### src/rtl/sync_pkg.sv
// Shared constants and the filter-threshold helper for the sync_filter block.
package sync_pkg;

  localparam int SYNC_MIN_STAGES = 2;
  localparam int FILT_CYC_DEF    = 4;
  localparam int FILT_W_DEF      = 4;

  // True when the pending change has been seen for the full threshold,
  // counting the current edge. Uses >= so that lowering the threshold
  // mid-count accepts the change on the very next edge.
  function automatic logic filt_done(input int unsigned cnt,
                                     input logic        filt_en,
                                     input int unsigned filt_cyc);
    int unsigned thr;
    thr = filt_en ? filt_cyc : 32'd1;
    return (cnt + 32'd1) >= thr;
  endfunction

endpackage

### src/rtl/sync_filter_ch.sv
// One channel of sync_filter: synchroniser chain, stability counter,
// registered level and optional rise/fall pulse registers.
// Optional feature macro: SYNC_FILTER_EDGE_EN (edge pulse registers).
module sync_filter_ch
  import sync_pkg::*;
#(
  parameter int   STAGES   = SYNC_MIN_STAGES,
  parameter int   FILT_W   = FILT_W_DEF,
  parameter int   FILT_CYC = FILT_CYC_DEF,
  parameter logic RST_BIT  = 1'b0
) (
  input  logic i_clk,
  input  logic i_rst_n,
  input  logic i_d,
  input  logic i_filt_en,
  output logic o_q,
  output logic o_rise,
  output logic o_fall,
  output logic o_busy
);

  logic [STAGES-1:0] r_sync;
  logic [FILT_W-1:0] r_cnt;
  logic              r_q;
  logic              r_busy;
  logic              w_sync;
  logic              w_diff;
  logic              w_take;
  logic [FILT_W-1:0] w_cnt_nxt;

  assign w_sync = r_sync[STAGES-1];
  assign w_diff = w_sync ^ r_q;
  assign w_take = w_diff && filt_done(32'(r_cnt), i_filt_en, FILT_CYC);

  // Next counter value: count while a difference persists, clear otherwise.
  always_comb begin
    w_cnt_nxt = '0;
    if (w_diff && !w_take) begin
      w_cnt_nxt = r_cnt + FILT_W'(1);
    end
  end

  // Plain flop chain, no logic between stages.
  always_ff @(posedge i_clk or negedge i_rst_n) begin
    if (!i_rst_n) begin
      r_sync <= {STAGES{RST_BIT}};
    end else begin
      r_sync <= {r_sync[STAGES-2:0], i_d};
    end
  end

  // Stability counter, accepted level and busy flag.
  always_ff @(posedge i_clk or negedge i_rst_n) begin
    if (!i_rst_n) begin
      r_cnt  <= '0;
      r_q    <= RST_BIT;
      r_busy <= 1'b0;
    end else begin
      r_cnt  <= w_cnt_nxt;
      r_busy <= |w_cnt_nxt;
      if (w_take) begin
        r_q <= w_sync;
      end
    end
  end

  assign o_q    = r_q;
  assign o_busy = r_busy;

`ifdef SYNC_FILTER_EDGE_EN
  logic r_rise;
  logic r_fall;

  // Pulses line up with the cycle in which o_q first shows its new value.
  always_ff @(posedge i_clk or negedge i_rst_n) begin
    if (!i_rst_n) begin
      r_rise <= 1'b0;
      r_fall <= 1'b0;
    end else begin
      r_rise <= w_take &  w_sync;
      r_fall <= w_take & ~w_sync;
    end
  end

  assign o_rise = r_rise;
  assign o_fall = r_fall;
`else
  assign o_rise = 1'b0;
  assign o_fall = 1'b0;
`endif

endmodule

### src/rtl/sync_filter.sv
// sync_filter: CH independent single-bit input conditioners.
// Each bit is synchronised and debounced on its own; do not use for buses
// that need coherent multi-bit capture.
// Optional feature macro: SYNC_FILTER_EDGE_EN (O_RISE/O_FALL pulses;
// tied to 0 when undefined, ports kept).
module sync_filter
  import sync_pkg::*;
#(
  parameter int            CH       = 4,
  parameter int            STAGES   = SYNC_MIN_STAGES,
  parameter int            FILT_W   = FILT_W_DEF,
  parameter int            FILT_CYC = FILT_CYC_DEF,
  parameter logic [CH-1:0] RST_VAL  = '0
) (
  input  logic          I_CLK,
  input  logic          I_RST_N,
  input  logic [CH-1:0] I_D,
  input  logic          I_FILT_EN,
  output logic [CH-1:0] O_Q,
  output logic [CH-1:0] O_RISE,
  output logic [CH-1:0] O_FALL,
  output logic [CH-1:0] O_BUSY
);

  // Reject configurations the counter or chain cannot support.
  if (CH < 1) begin : g_bad_ch
    $error("sync_filter: CH must be >= 1");
  end
  if (STAGES < SYNC_MIN_STAGES) begin : g_bad_stages
    $error("sync_filter: STAGES must be >= %0d", SYNC_MIN_STAGES);
  end
  if (FILT_CYC < 1 || FILT_CYC > (2 ** FILT_W) - 1) begin : g_bad_filt
    $error("sync_filter: FILT_CYC must be in 1..2^FILT_W-1");
  end

  // One independent conditioner per channel, sharing the filter enable.
  for (genvar i = 0; i < CH; i++) begin : g_ch
    sync_filter_ch #(
      .STAGES   (STAGES),
      .FILT_W   (FILT_W),
      .FILT_CYC (FILT_CYC),
      .RST_BIT  (RST_VAL[i])
    ) u_ch (
      .i_clk     (I_CLK),
      .i_rst_n   (I_RST_N),
      .i_d       (I_D[i]),
      .i_filt_en (I_FILT_EN),
      .o_q       (O_Q[i]),
      .o_rise    (O_RISE[i]),
      .o_fall    (O_FALL[i]),
      .o_busy    (O_BUSY[i])
    );
  end

endmodule

### config.mk
export PLATFORM = asap7
export DESIGN_NAME = sync_filter
export DESIGN_NICKNAME = d
export VERILOG_FILES = /design/src/rtl/sync_pkg.sv /design/src/rtl/sync_filter_ch.sv /design/src/rtl/sync_filter.sv
export SDC_FILE = /design/constraint.sdc
export NUM_CORES = 1
export LEC_CHECK = 0
export BUFFER_PORTS_ARGS = -buffer_cell BUFx2_ASAP7_75t_R
export CELL_PAD_IN_SITES_DETAIL_PLACEMENT = 0
export CELL_PAD_IN_SITES_GLOBAL_PLACEMENT = 1
export CORE_UTILIZATION = 46
export CORNER = TC
export CTS_BUF_LIST = BUFx4_ASAP7_75t_R BUFx8_ASAP7_75t_R
export DETAILED_ROUTE_END_ITERATION = 16
export PLACE_DENSITY_LB_ADDON = 0.25
export SLEW_MARGIN = 10
export SYNTH_ARGS = -nofsm -noshare
export SYNTH_HDL_FRONTEND = slang
export SYNTH_SLANG_ARGS = --single-unit
export TNS_END_PERCENT = 50
### constraint.sdc
# times in ps, capacitances in fF
create_clock -name I_CLK -period 211 [get_ports I_CLK]
set_clock_uncertainty 5 [all_clocks]
set_input_delay 42.2 -clock I_CLK [delete_from_list [all_inputs] [get_ports I_CLK]]
set_output_delay 42.2 -clock I_CLK [all_outputs]
set_load 5 [all_outputs]
==> flow_summary_export.csv, run 1 <==
group,metric,value,unit
status,run_status,"finished, final reports clean",
worst_setup_path,worstReg2RegStart,"g_ch[2].u_ch.o_q$_DFFE_PN0P_",
synthesis,synth.top_cell.area_share,60.9,%
flow_run,max-cap-violations,0,
worst_setup_path,cp_data_required_time,164,ps
synthesis,synth-async-reset-ratio,100,%
detailed_routing,drt_first_pass_iters,3,
timing,finalWorstPathRequiredPeriod,210,ps
die,fp-row-count,20,
detailed_routing,ant_nets,0,
detailed_routing,drtIter0Drc,22,
placement,portBuffers,14,
final_layout,fraction_of_layout_cells_with_a_size_suffix_above_1,35.4,%
clock_network,clk_pin_slew_worst_paths,25,ps
detailed_routing,avgViaCountPerCell,4.79,
synthesis,synthesis.instances,88,
grt,grt_pass1_wl,333,um
timing,timing_worst_slew_pin_value,103,ps
worst_setup_path,reg2reg_setup_slack,41,ps
synthesis,synth_warnings,1,
final_layout,nets,138,
synthesis,synth-main-ff-cell,"DFFASRHQNx1_ASAP7_75t_R",
grt,pin_count_of_the_biggest_net_entering_global_routing,25,
timing,post-route-period-util,99.4,%
timing,holdWs,9.43,ps
detailed_routing,drc_errors,0,
synthesis,synth.cell_area,14.9,um^2
die,initial_core_util,48.8,%
worst_setup_path,crit_start,"g_ch[3].u_ch.o_q$_DFFE_PN0P_",
pwr,finalPower,0.000262,W
final_layout,final_design_area_no_fill,18.5,um^2
grt,number_of_global_route_vias_before_repair,807,
clock_network,tritoncts.num_buffers,3,
worst_setup_path,crit_end_element,"output port",
worst_setup_path,ff2ff_path_depth,3,
final_layout,final_core_util,60.4,%
grt,grt-ovfl-total,0,
synthesis,yosys.cell_count.top_type,"DFFASRHQNx1_ASAP7_75t_R",
timing,setup-violations-final,0,
die,fp.dieArea,59.3,um^2
clock_network,num_clock_sinks,24,
pwr,logic_pwr_share,22.8,%
timing,fmax,4770,MHz
grt,groute.usage.overall,4.39,%
worst_setup_path,critical_register_to_register_path_endpoint,"g_ch[2].u_ch.o_busy$_DFF_PN0_",
timing,grt_setup_unrepaired,"yes",
worst_setup_path,setup.worst_path.class,"flop to output port",
synthesis,average_cell_area_after_synthesis,0.170,um^2
final_layout,antenna_cells,0,
clock_network,clk_latency,53,ps
synthesis,synthesis_stage_register_bit_count,24,
worst_setup_path,critical_path_arrival,163,ps
final_layout,fillCellCount,160,
synthesis,synth.cells.most_frequent,"24 x DFFASRHQNx1_ASAP7_75t_R, 17 x BUFx2_ASAP7_75t_R, 12 x INVx1_ASAP7_75t_R",
pwr,share_clk_of_total_power,30.9,%
clock_network,clock_tree_from_tritoncts,"done",
final_layout,syn_to_final_growth,23.8,%
timing,maxSlewHeadroom,67.7,%
synthesis,synth.area.top_cells,"DFFASRHQNx1_ASAP7_75t_R 61%, XOR2x2_ASAP7_75t_R 8.6%, BUFx2_ASAP7_75t_R 8.3%, OA211x2_ASAP7_75t_R 6.2%, AND3x1_ASAP7_75t_R 4.7%",
die,die_y,7.70,um
synthesis,synth.yosys.seq_area_share,60.9,%
die,floorplan.io_pins,23,
synthesis,synth_top_cell_by_area,"DFFASRHQNx1_ASAP7_75t_R",
detailed_routing,wl_per_cell,1.09,um
pwr,power.internal,0.000181,W
synthesis,netlist-cell-type-count,11,
die,die_w,7.70,um
worst_setup_path,critical_path.max_fanout,3,
pwr,total_switching_power,0.0000811,W
clock_network,clock_path_buffers,2,
clock_network,ctsHtreeMaxLevel,1,
worst_setup_path,startpoint_type,"flop",
clock_network,clockRootBuffer,"BUFx4_ASAP7_75t_R",
pwr,ir_drop,8.69,mV
timing,hold_violations,0,
pwr,cellPowerDensity,14200,nW/um^2
detailed_routing,num_vias,815,
placement,dp_hpwl,135,um
placement,post_dp_cell_area,17.1,um^2
timing,finalMaxSlewViolations,0,
pwr,switching_share,30.9,%
pwr,seqPwrFrac,46.3,%
min_path,min_path_type,"input port to async pin",
die,placeable_core_region,30.6,um^2
detailed_routing,total_wire_length_after_detailed_routing,185,um
placement,routabilityCongestion,0.467,
pwr,total_leakage_power,10.0,nW
==> cell families after synthesis <==
family / share of synthesized area, %
buffers and inverters: 12.8
flip-flops: 60.9
other: 0.585
AO/OA/AOI/OAI: 12.5
AND/OR/NAND/NOR: 4.68
XOR/XNOR: 8.59
==> worst max-delay path by stage <==
stage / to / cells after the start
CTS: O_Q[1] / 2
finish: O_Q[3] / 2
detailed placement: g_ch[0].u_ch.o_q$_DFFE_PN0P_ / 3
global placement: g_ch[2].u_ch.o_q$_DFFE_PN0P_ / 3
global route: O_Q[3] / 2
floorplan: g_ch[0].u_ch.r_cnt[1]$_DFF_PN0_ / 2
==> routing by layer <==
| layer | GRT usage (%) | vias up | wire, um |
|---|---|---|---|
| M6 | 0 | 0 | 0 |
| M4 | 1.91 | 13 | 20 |
| M5 | 2.38 | 0 | 9 |
| M2 | 8.63 | 449 | 63 |
| M1 | - | 315 | - |
| M3 | 8.68 | 38 | 90 |
| M7 | 0 | - | 0 |
==> cell usage in the layout, fill, tap and decap left out <==
master / instances
TIEHIx1_ASAP7_75t_R: 24
XOR2x2_ASAP7_75t_R: 8
DFFASRHQNx1_ASAP7_75t_R: 24
OA211x2_ASAP7_75t_R: 8
TIELOx1_ASAP7_75t_R: 8
AOI21x1_ASAP7_75t_R: 4
BUFx4_ASAP7_75t_R: 3
BUFx8_ASAP7_75t_R: 1
BUFx3_ASAP7_75t_R: 6
OAI21x1_ASAP7_75t_R: 4
AND3x1_ASAP7_75t_R: 8
INVx1_ASAP7_75t_R: 12
BUFx2_ASAP7_75t_R: 20
==> area by class of cell <==
type	count	area (um^2)	share of cell area [%]
inverter	12	0.525	2.84
multi-input combinational	32	3.85	20.8
timing repair buffer	26	1.98	10.7
tie	32	1.40	7.57
tap	40	1.17	6.30
sequential	24	9.10	49.2
clock buffer	4	0.481	2.60
==> critical path, cell delays in order, from the launching register on <==
cell	delay, ps
DFFASRHQNx1_ASAP7_75t_R	70
INVx1_ASAP7_75t_R	14
BUFx3_ASAP7_75t_R	24
==> what timing repair did <==
| action | CTS | global route |
|---|---|---|
| gates cloned | 0 | 0 |
| gates resized for setup | 2 | 1 |
| endpoints found under the setup margin | 4 | 3 |
| setup buffers | 2 | 1 |
| hold endpoints to repair | 28 | 0 |
| hold buffers | 9 | 0 |
==> power groups by stage <==
stage | Combinational [W] | Sequential, W | Clock, W
floorplan | 0.0000502 | 0.000124 | 0
global placement | 0.0000527 | 0.000125 | 0
detailed placement | 0.0000532 | 0.000125 | 0
CTS | 0.0000587 | 0.000122 | 0.0000823
global route | 0.0000627 | 0.000122 | 0.0000865
finish | 0.0000597 | 0.000121 | 0.0000812
==> through the flow <==
step / instances / setup TNS, ps / setup slack [ps]
6_report: 170 / 0 / 1.26
5_1_grt: 170 / -3.46 / -3.46
4_1_cts: 169 / 0 / 1.25
3_5_place_dp: 154 / 0 / 31.4
3_3_place_gp: 154 / 0 / 34.1
2_1_floorplan: 118 / 0 / 51.3
==> sequential cells by signal, indices dropped and copies added, names as in the netlist <==
signal,count
g_ch.u_ch.o_busy,4
g_ch.u_ch.o_q,4
g_ch.u_ch.r_cnt,8
g_ch.u_ch.r_sync,8
(Power assumes the default switching activity.)
==> run 2: changes to the inputs <==
Settings changed: BUFFER_PORTS_ARGS -buffer_cell BUFx2_ASAP7_75t_R to -buffer_cell BUFx4_ASAP7_75t_R, CORE_UTILIZATION 46 to 35.
Clock period 211 ps to 180 ps, I/O delays scaled along.
==> flow_summary_export.csv, run 2 (synthesis results as in run 1) <==
group,metric,value,unit
status,run_status,"finished with violations",
status,violated_checks,"setup timing",
min_path,min_path_type,"input port to flop",
grt,number_of_global_route_vias_before_repair,797,
clock_network,tritoncts.num_buffers,3,
grt,groute.usage.overall,3.84,%
placement,portBuffers,14,
clock_network,clock_path_buffers,2,
pwr,total_switching_power,0.0000958,W
detailed_routing,detail_route.wirelength.m2,71,um
detailed_routing,wl_per_cell,1.08,um
die,fp.dieArea,72.8,um^2
final_layout,fillCellCount,211,
detailed_routing,total_wire_length_after_detailed_routing,194,um
pwr,switching_share,30.2,%
placement,dp_hpwl,147,um
timing,final.setup.worst_slack,-15.1,ps
die,initial_core_util,37.1,%
clock_network,clk_latency,53,ps
grt,pin_count_of_the_biggest_net_entering_global_routing,25,
die,floorplan.io_pins,23,
placement,worst_slack_placed,13.2,ps
detailed_routing,drt_first_pass_iters,2,
final_layout,antenna_cells,0,
detailed_routing,m3WireLength,96,um
worst_setup_path,critical_path_arrival,154,ps
detailed_routing,avgViaCountPerCell,4.54,
timing,maxSlewHeadroom,68.1,%
grt,global_route.usage.m4,2.19,%
final_layout,top_regs,"g_ch.u_ch.r_cnt (8), g_ch.u_ch.r_sync (8)",
pwr,logic_pwr_share,25.6,%
clock_network,num_clock_sinks,24,
worst_setup_path,cp_data_required_time,139,ps
placement,place.detailed.instances,161,
clock_network,clk_pin_slew_worst_paths,25,ps
timing,post-route-period-util,108,%
grt,grt_pass1_wl,344,um
worst_setup_path,reg2reg_setup_slack,9,ps
final_layout,syn_to_final_growth,31.4,%
placement,routabilityCongestion,0.469,
final_layout,nets,141,
worst_setup_path,crit_end_element,"output port",
worst_setup_path,setup.worst_path.class,"flop to output port",
die,die_w,8.53,um
die,die_y,8.53,um
detailed_routing,drc_errors,0,
detailed_routing,ant_nets,0,
final_layout,fraction_of_layout_cells_with_a_size_suffix_above_1,36.8,%
flow_run,max-cap-violations,0,
grt,grt-ovfl-total,0,
detailed_routing,num_vias,812,
pwr,total_leakage_power,11.8,nW
worst_setup_path,startpoint_type,"flop",
die,fp-row-count,23,
grt,grt_util_m3,7.60,%
final_layout,final_design_area_no_fill,19.6,um^2
final_layout,final_core_util,48.8,%
grt,grt.m2_usage,7.49,%
grt,busiest_layer,"M3",
final_layout,layoutNonFillerInstCount,179,
pwr,seqPwrFrac,44.8,%
timing,setup-violations-final,8,
detailed_routing,drtIter0Drc,9,
final_layout,layout.cells.most_common_list,"24 x DFFASRHQNx1_ASAP7_75t_R, 24 x TIEHIx1_ASAP7_75t_R, 12 x INVx1_ASAP7_75t_R",
clock_network,clock_tree_from_tritoncts,"done",
timing,fmax,5130,MHz
timing,timing_worst_slew_pin_value,102,ps
placement,post_dp_cell_area,17.7,um^2
timing,hold_violations,0,
timing,finalWorstPathRequiredPeriod,195,ps
pwr,cellPowerDensity,16200,nW/um^2
pwr,share_clk_of_total_power,29.6,%
worst_setup_path,critical_path.max_fanout,2,
timing,finalMaxSlewViolations,0,
pwr,power.internal,0.000222,W
clock_network,ctsHtreeMaxLevel,1,
timing,holdWs,12.2,ps
pwr,ir_drop,4.85,mV
detailed_routing,routed_length_on_m4,18,um
die,placeable_core_region,40.2,um^2
timing,grt_setup_unrepaired,"yes",
clock_network,clockRootBuffer,"BUFx4_ASAP7_75t_R",
-- run 2: changes by cell type in the layout (fill, tap and decap cells not counted) --
cell                previous run  this run
BUFx4_ASAP7_75t_R              3         9
BUFx3_ASAP7_75t_R              6         5
BUFx6f_ASAP7_75t_R             0         8
BUFx2_ASAP7_75t_R             20        10
-- run 2: path summary, 6_finish.rpt --
check / startpoint / to / cells after the start
min in group asynchronous: I_RST_N / g_ch[2].u_ch.o_q$_DFFE_PN0P_ / 3
worst min register to register: g_ch[0].u_ch.r_sync[0]$_DFF_PN0_ / g_ch[0].u_ch.r_sync[1]$_DFF_PN0_ / 1
worst min-delay path: I_FILT_EN / g_ch[1].u_ch.r_cnt[1]$_DFF_PN0_ / 2
worst max register to register: g_ch[1].u_ch.o_q$_DFFE_PN0P_ / g_ch[1].u_ch.r_cnt[0]$_DFF_PN0_ / 3
worst max-delay path: g_ch[3].u_ch.o_q$_DFFE_PN0P_ / O_Q[3] / 2
max in group asynchronous: I_RST_N / g_ch[0].u_ch.o_q$_DFFE_PN0P_ / 3
-- run 2: power by group through the flow --
| stage | clock [W] | sequential [W] | combinational, W |
|---|---|---|---|
| 6_report | 0.0000942 | 0.000142 | 0.0000813 |
| 5_1_grt | 0.000100 | 0.000143 | 0.0000849 |
| 4_1_cts | 0.0000958 | 0.000142 | 0.0000815 |
| 3_5_place_dp | 0 | 0.000147 | 0.0000676 |
| 3_3_place_gp | 0 | 0.000146 | 0.0000670 |
| 2_1_floorplan | 0 | 0.000146 | 0.0000589 |
-- run 2: layout make-up --
| class | count | area [um^2] | area share, % |
|---|---|---|---|
| inverters | 12 | 0.525 | 2.67 |
| repair buffers | 29 | 2.95 | 15.0 |
| tie cells | 32 | 1.40 | 7.13 |
| well taps | 46 | 1.34 | 6.83 |
| multi-input cells | 32 | 3.85 | 19.6 |
| clock buffers | 4 | 0.481 | 2.45 |
| flip-flops and latches | 24 | 9.10 | 46.3 |
-- run 2: layer usage --
metal,up-vias,part of all wire (%)
M7,-,0
M6,0,0
M5,0,3.6
M4,12,9.3
M3,28,49
M2,451,37
M1,321,-
-- run 2: repair_timing --
| action | in CTS | in global routing |
|---|---|---|
| hold buffers | 10 | 0 |
| hold endpoints to repair | 28 | 0 |
| endpoints found under the setup margin | 8 | 8 |
| setup buffers | 4 | 0 |
| resized for setup | 16 | 0 |
-- run 2: critical path: stages, from the launching register on --
cell                     delay [ps]
DFFASRHQNx1_ASAP7_75t_R          64
INVx1_ASAP7_75t_R                16
BUFx6f_ASAP7_75t_R               21
-- run 2: through the flow --
stage                     setup TNS, ps  power (W)
after floorplan                       0   0.000204
after global placement                0   0.000213
after detailed placement              0   0.000215
after CTS                         -88.0   0.000320
after global routing               -123   0.000328
final                             -84.0   0.000318
==> run 3: changes to the inputs <==
Settings changed: CORE_ASPECT_RATIO set to 1.2, GPL_TIMING_DRIVEN set to 0.
==> flow_summary_export.csv, run 3 (synthesis results as in run 1) <==
group,metric,value,unit
status,run_status,"finished with violations",
status,violated_checks,"setup timing",
grt,groute.usage.overall,3.87,%
grt,number_of_global_route_vias_before_repair,831,
timing,timing_worst_slew_pin_value,103,ps
placement,dp_hpwl,156,um
timing,final.setup.worst_slack,-16.5,ps
detailed_routing,drc_errors,0,
timing,hold_violations,0,
detailed_routing,total_wire_length_after_detailed_routing,212,um
timing,holdWs,6.05,ps
detailed_routing,ant_nets,0,
final_layout,nets,150,
detailed_routing,drtIter0Drc,17,
die,die_y,9.16,um
final_layout,syn_to_final_growth,37.2,%
clock_network,clock_tree_from_tritoncts,"done",
final_layout,area_used_by_multi_input_combinational_logic,3.85,um^2
timing,maxSlewHeadroom,67.8,%
timing,grt_setup_unrepaired,"yes",
detailed_routing,wl_per_cell,1.09,um
pwr,total_leakage_power,12.9,nW
clock_network,clk_pin_slew_worst_paths,25,ps
final_layout,layout.cells.most_common_list,"24 x DFFASRHQNx1_ASAP7_75t_R, 24 x TIEHIx1_ASAP7_75t_R, 20 x BUFx2_ASAP7_75t_R",
die,floorplan.io_pins,23,
final_layout,fraction_of_layout_cells_with_a_size_suffix_above_1,40.8,%
final_layout,fillCellCount,231,
final_layout,final_core_util,49.6,%
final_layout,top_regs,"g_ch.u_ch.r_cnt (8), g_ch.u_ch.r_sync (8)",
die,placeable_core_region,41.3,um^2
pwr,cellPowerDensity,15700,nW/um^2
timing,fmax,5090,MHz
die,initial_core_util,36.2,%
timing,setup-violations-final,8,
worst_setup_path,critical_path_arrival,156,ps
worst_setup_path,critical_path.max_fanout,2,
clock_network,num_clock_sinks,24,
detailed_routing,detail_route.wirelength.m2,69,um
detailed_routing,drt_first_pass_iters,2,
detailed_routing,num_vias,862,
grt,grt-ovfl-total,0,
placement,portBuffers,13,
die,fp-row-count,26,
clock_network,tritoncts.num_buffers,3,
worst_setup_path,cp_data_required_time,139,ps
pwr,ir_drop,6.37,mV
clock_network,ctsHtreeMaxLevel,1,
detailed_routing,routed_length_on_m4,19,um
detailed_routing,avgViaCountPerCell,4.44,
final_layout,sequential_cell_area,9.10,um^2
worst_setup_path,startpoint_type,"flop",
die,die_w,7.97,um
detailed_routing,m3WireLength,110,um
final_layout,antenna_cells,0,
timing,finalMaxSlewViolations,0,
min_path,min_path_type,"input port to flop",
grt,pin_count_of_the_biggest_net_entering_global_routing,25,
timing,post-route-period-util,109,%
clock_network,clk_latency,53,ps
flow_run,max-cap-violations,0,
worst_setup_path,reg2reg_setup_slack,8,ps
grt,grt_pass1_wl,349,um
placement,worst_slack_placed,14.5,ps
clock_network,clock_path_buffers,2,
die,fp.dieArea,72.9,um^2
worst_setup_path,crit_end_element,"output port",
placement,routabilityCongestion,0.483,
worst_setup_path,setup.worst_path.class,"flop to output port",
timing,finalWorstPathRequiredPeriod,197,ps
clock_network,clockRootBuffer,"BUFx4_ASAP7_75t_R",
run 3: what timing repair did:
item | in CTS | in global routing
cloned | 0 | 0
hold buffers | 11 | 0
setup buffers | 4 | 0
endpoints found under the hold margin | 30 | 0
gates resized for setup | 16 | 0
setup endpoints to repair | 8 | 8
run 3: path summary, 6_finish.rpt:
path                                                  startpoint                               end  cells past startpoint
worst max-delay path                g_ch[3].u_ch.o_q$_DFFE_PN0P_                            O_Q[3]                      2
worst min-delay path                                   I_FILT_EN   g_ch[3].u_ch.r_cnt[1]$_DFF_PN0_                      2
worst max register to register      g_ch[3].u_ch.o_q$_DFFE_PN0P_     g_ch[3].u_ch.o_busy$_DFF_PN0_                      3
worst min register to register  g_ch[0].u_ch.r_sync[0]$_DFF_PN0_  g_ch[0].u_ch.r_sync[1]$_DFF_PN0_                      1
max in group asynchronous                                I_RST_N  g_ch[3].u_ch.r_sync[0]$_DFF_PN0_                      3
min in group asynchronous                                I_RST_N  g_ch[0].u_ch.r_sync[1]$_DFF_PN0_                      3
run 3: final cells by class:
class                      instances  share of cell area, %
timing repair buffer              28                   13.8
tap                               52                   7.40
buffer                            10                   3.91
clock buffer                       4                   2.35
sequential                        24                   44.4
tie                               32                   6.83
inverter                          12                   2.56
multi-input combinational         32                   18.8
run 3: power breakdown:
group	switching [W]	total [W]	internal (W)
clock network	0.0000463	0.0000952	0.0000489
registers	0.0000108	0.000142	0.000132
logic	0.0000408	0.0000850	0.0000443
total	0.0000978	0.000323	0.000225
run 3: per-layer routing:
layer / global-route usage (%) / share of wire [%]
M5: 2.15 / 5.7
M3: 7.65 / 52
M2: 7.30 / 33
M7: 0 / 0
M6: 0 / 0
M4: 1.85 / 9.0
run 3: stage by stage:
stage          instance area (um^2)  power [W]  instances  setup TNS [ps]
2_1_floorplan                  16.3   0.000204        118               0
6_report                       20.5   0.000323        194           -94.5
4_1_cts                        20.5   0.000325        194            -107
3_5_place_dp                   19.1   0.000224        183               0
3_3_place_gp                   19.1   0.000222        183               0
5_1_grt                        20.5   0.000333        194            -139
run 3: critical path, stage by stage, from the launching register on:
cell	delay [ps]
DFFASRHQNx1_ASAP7_75t_R	64
INVx1_ASAP7_75t_R	17
BUFx6f_ASAP7_75t_R	21
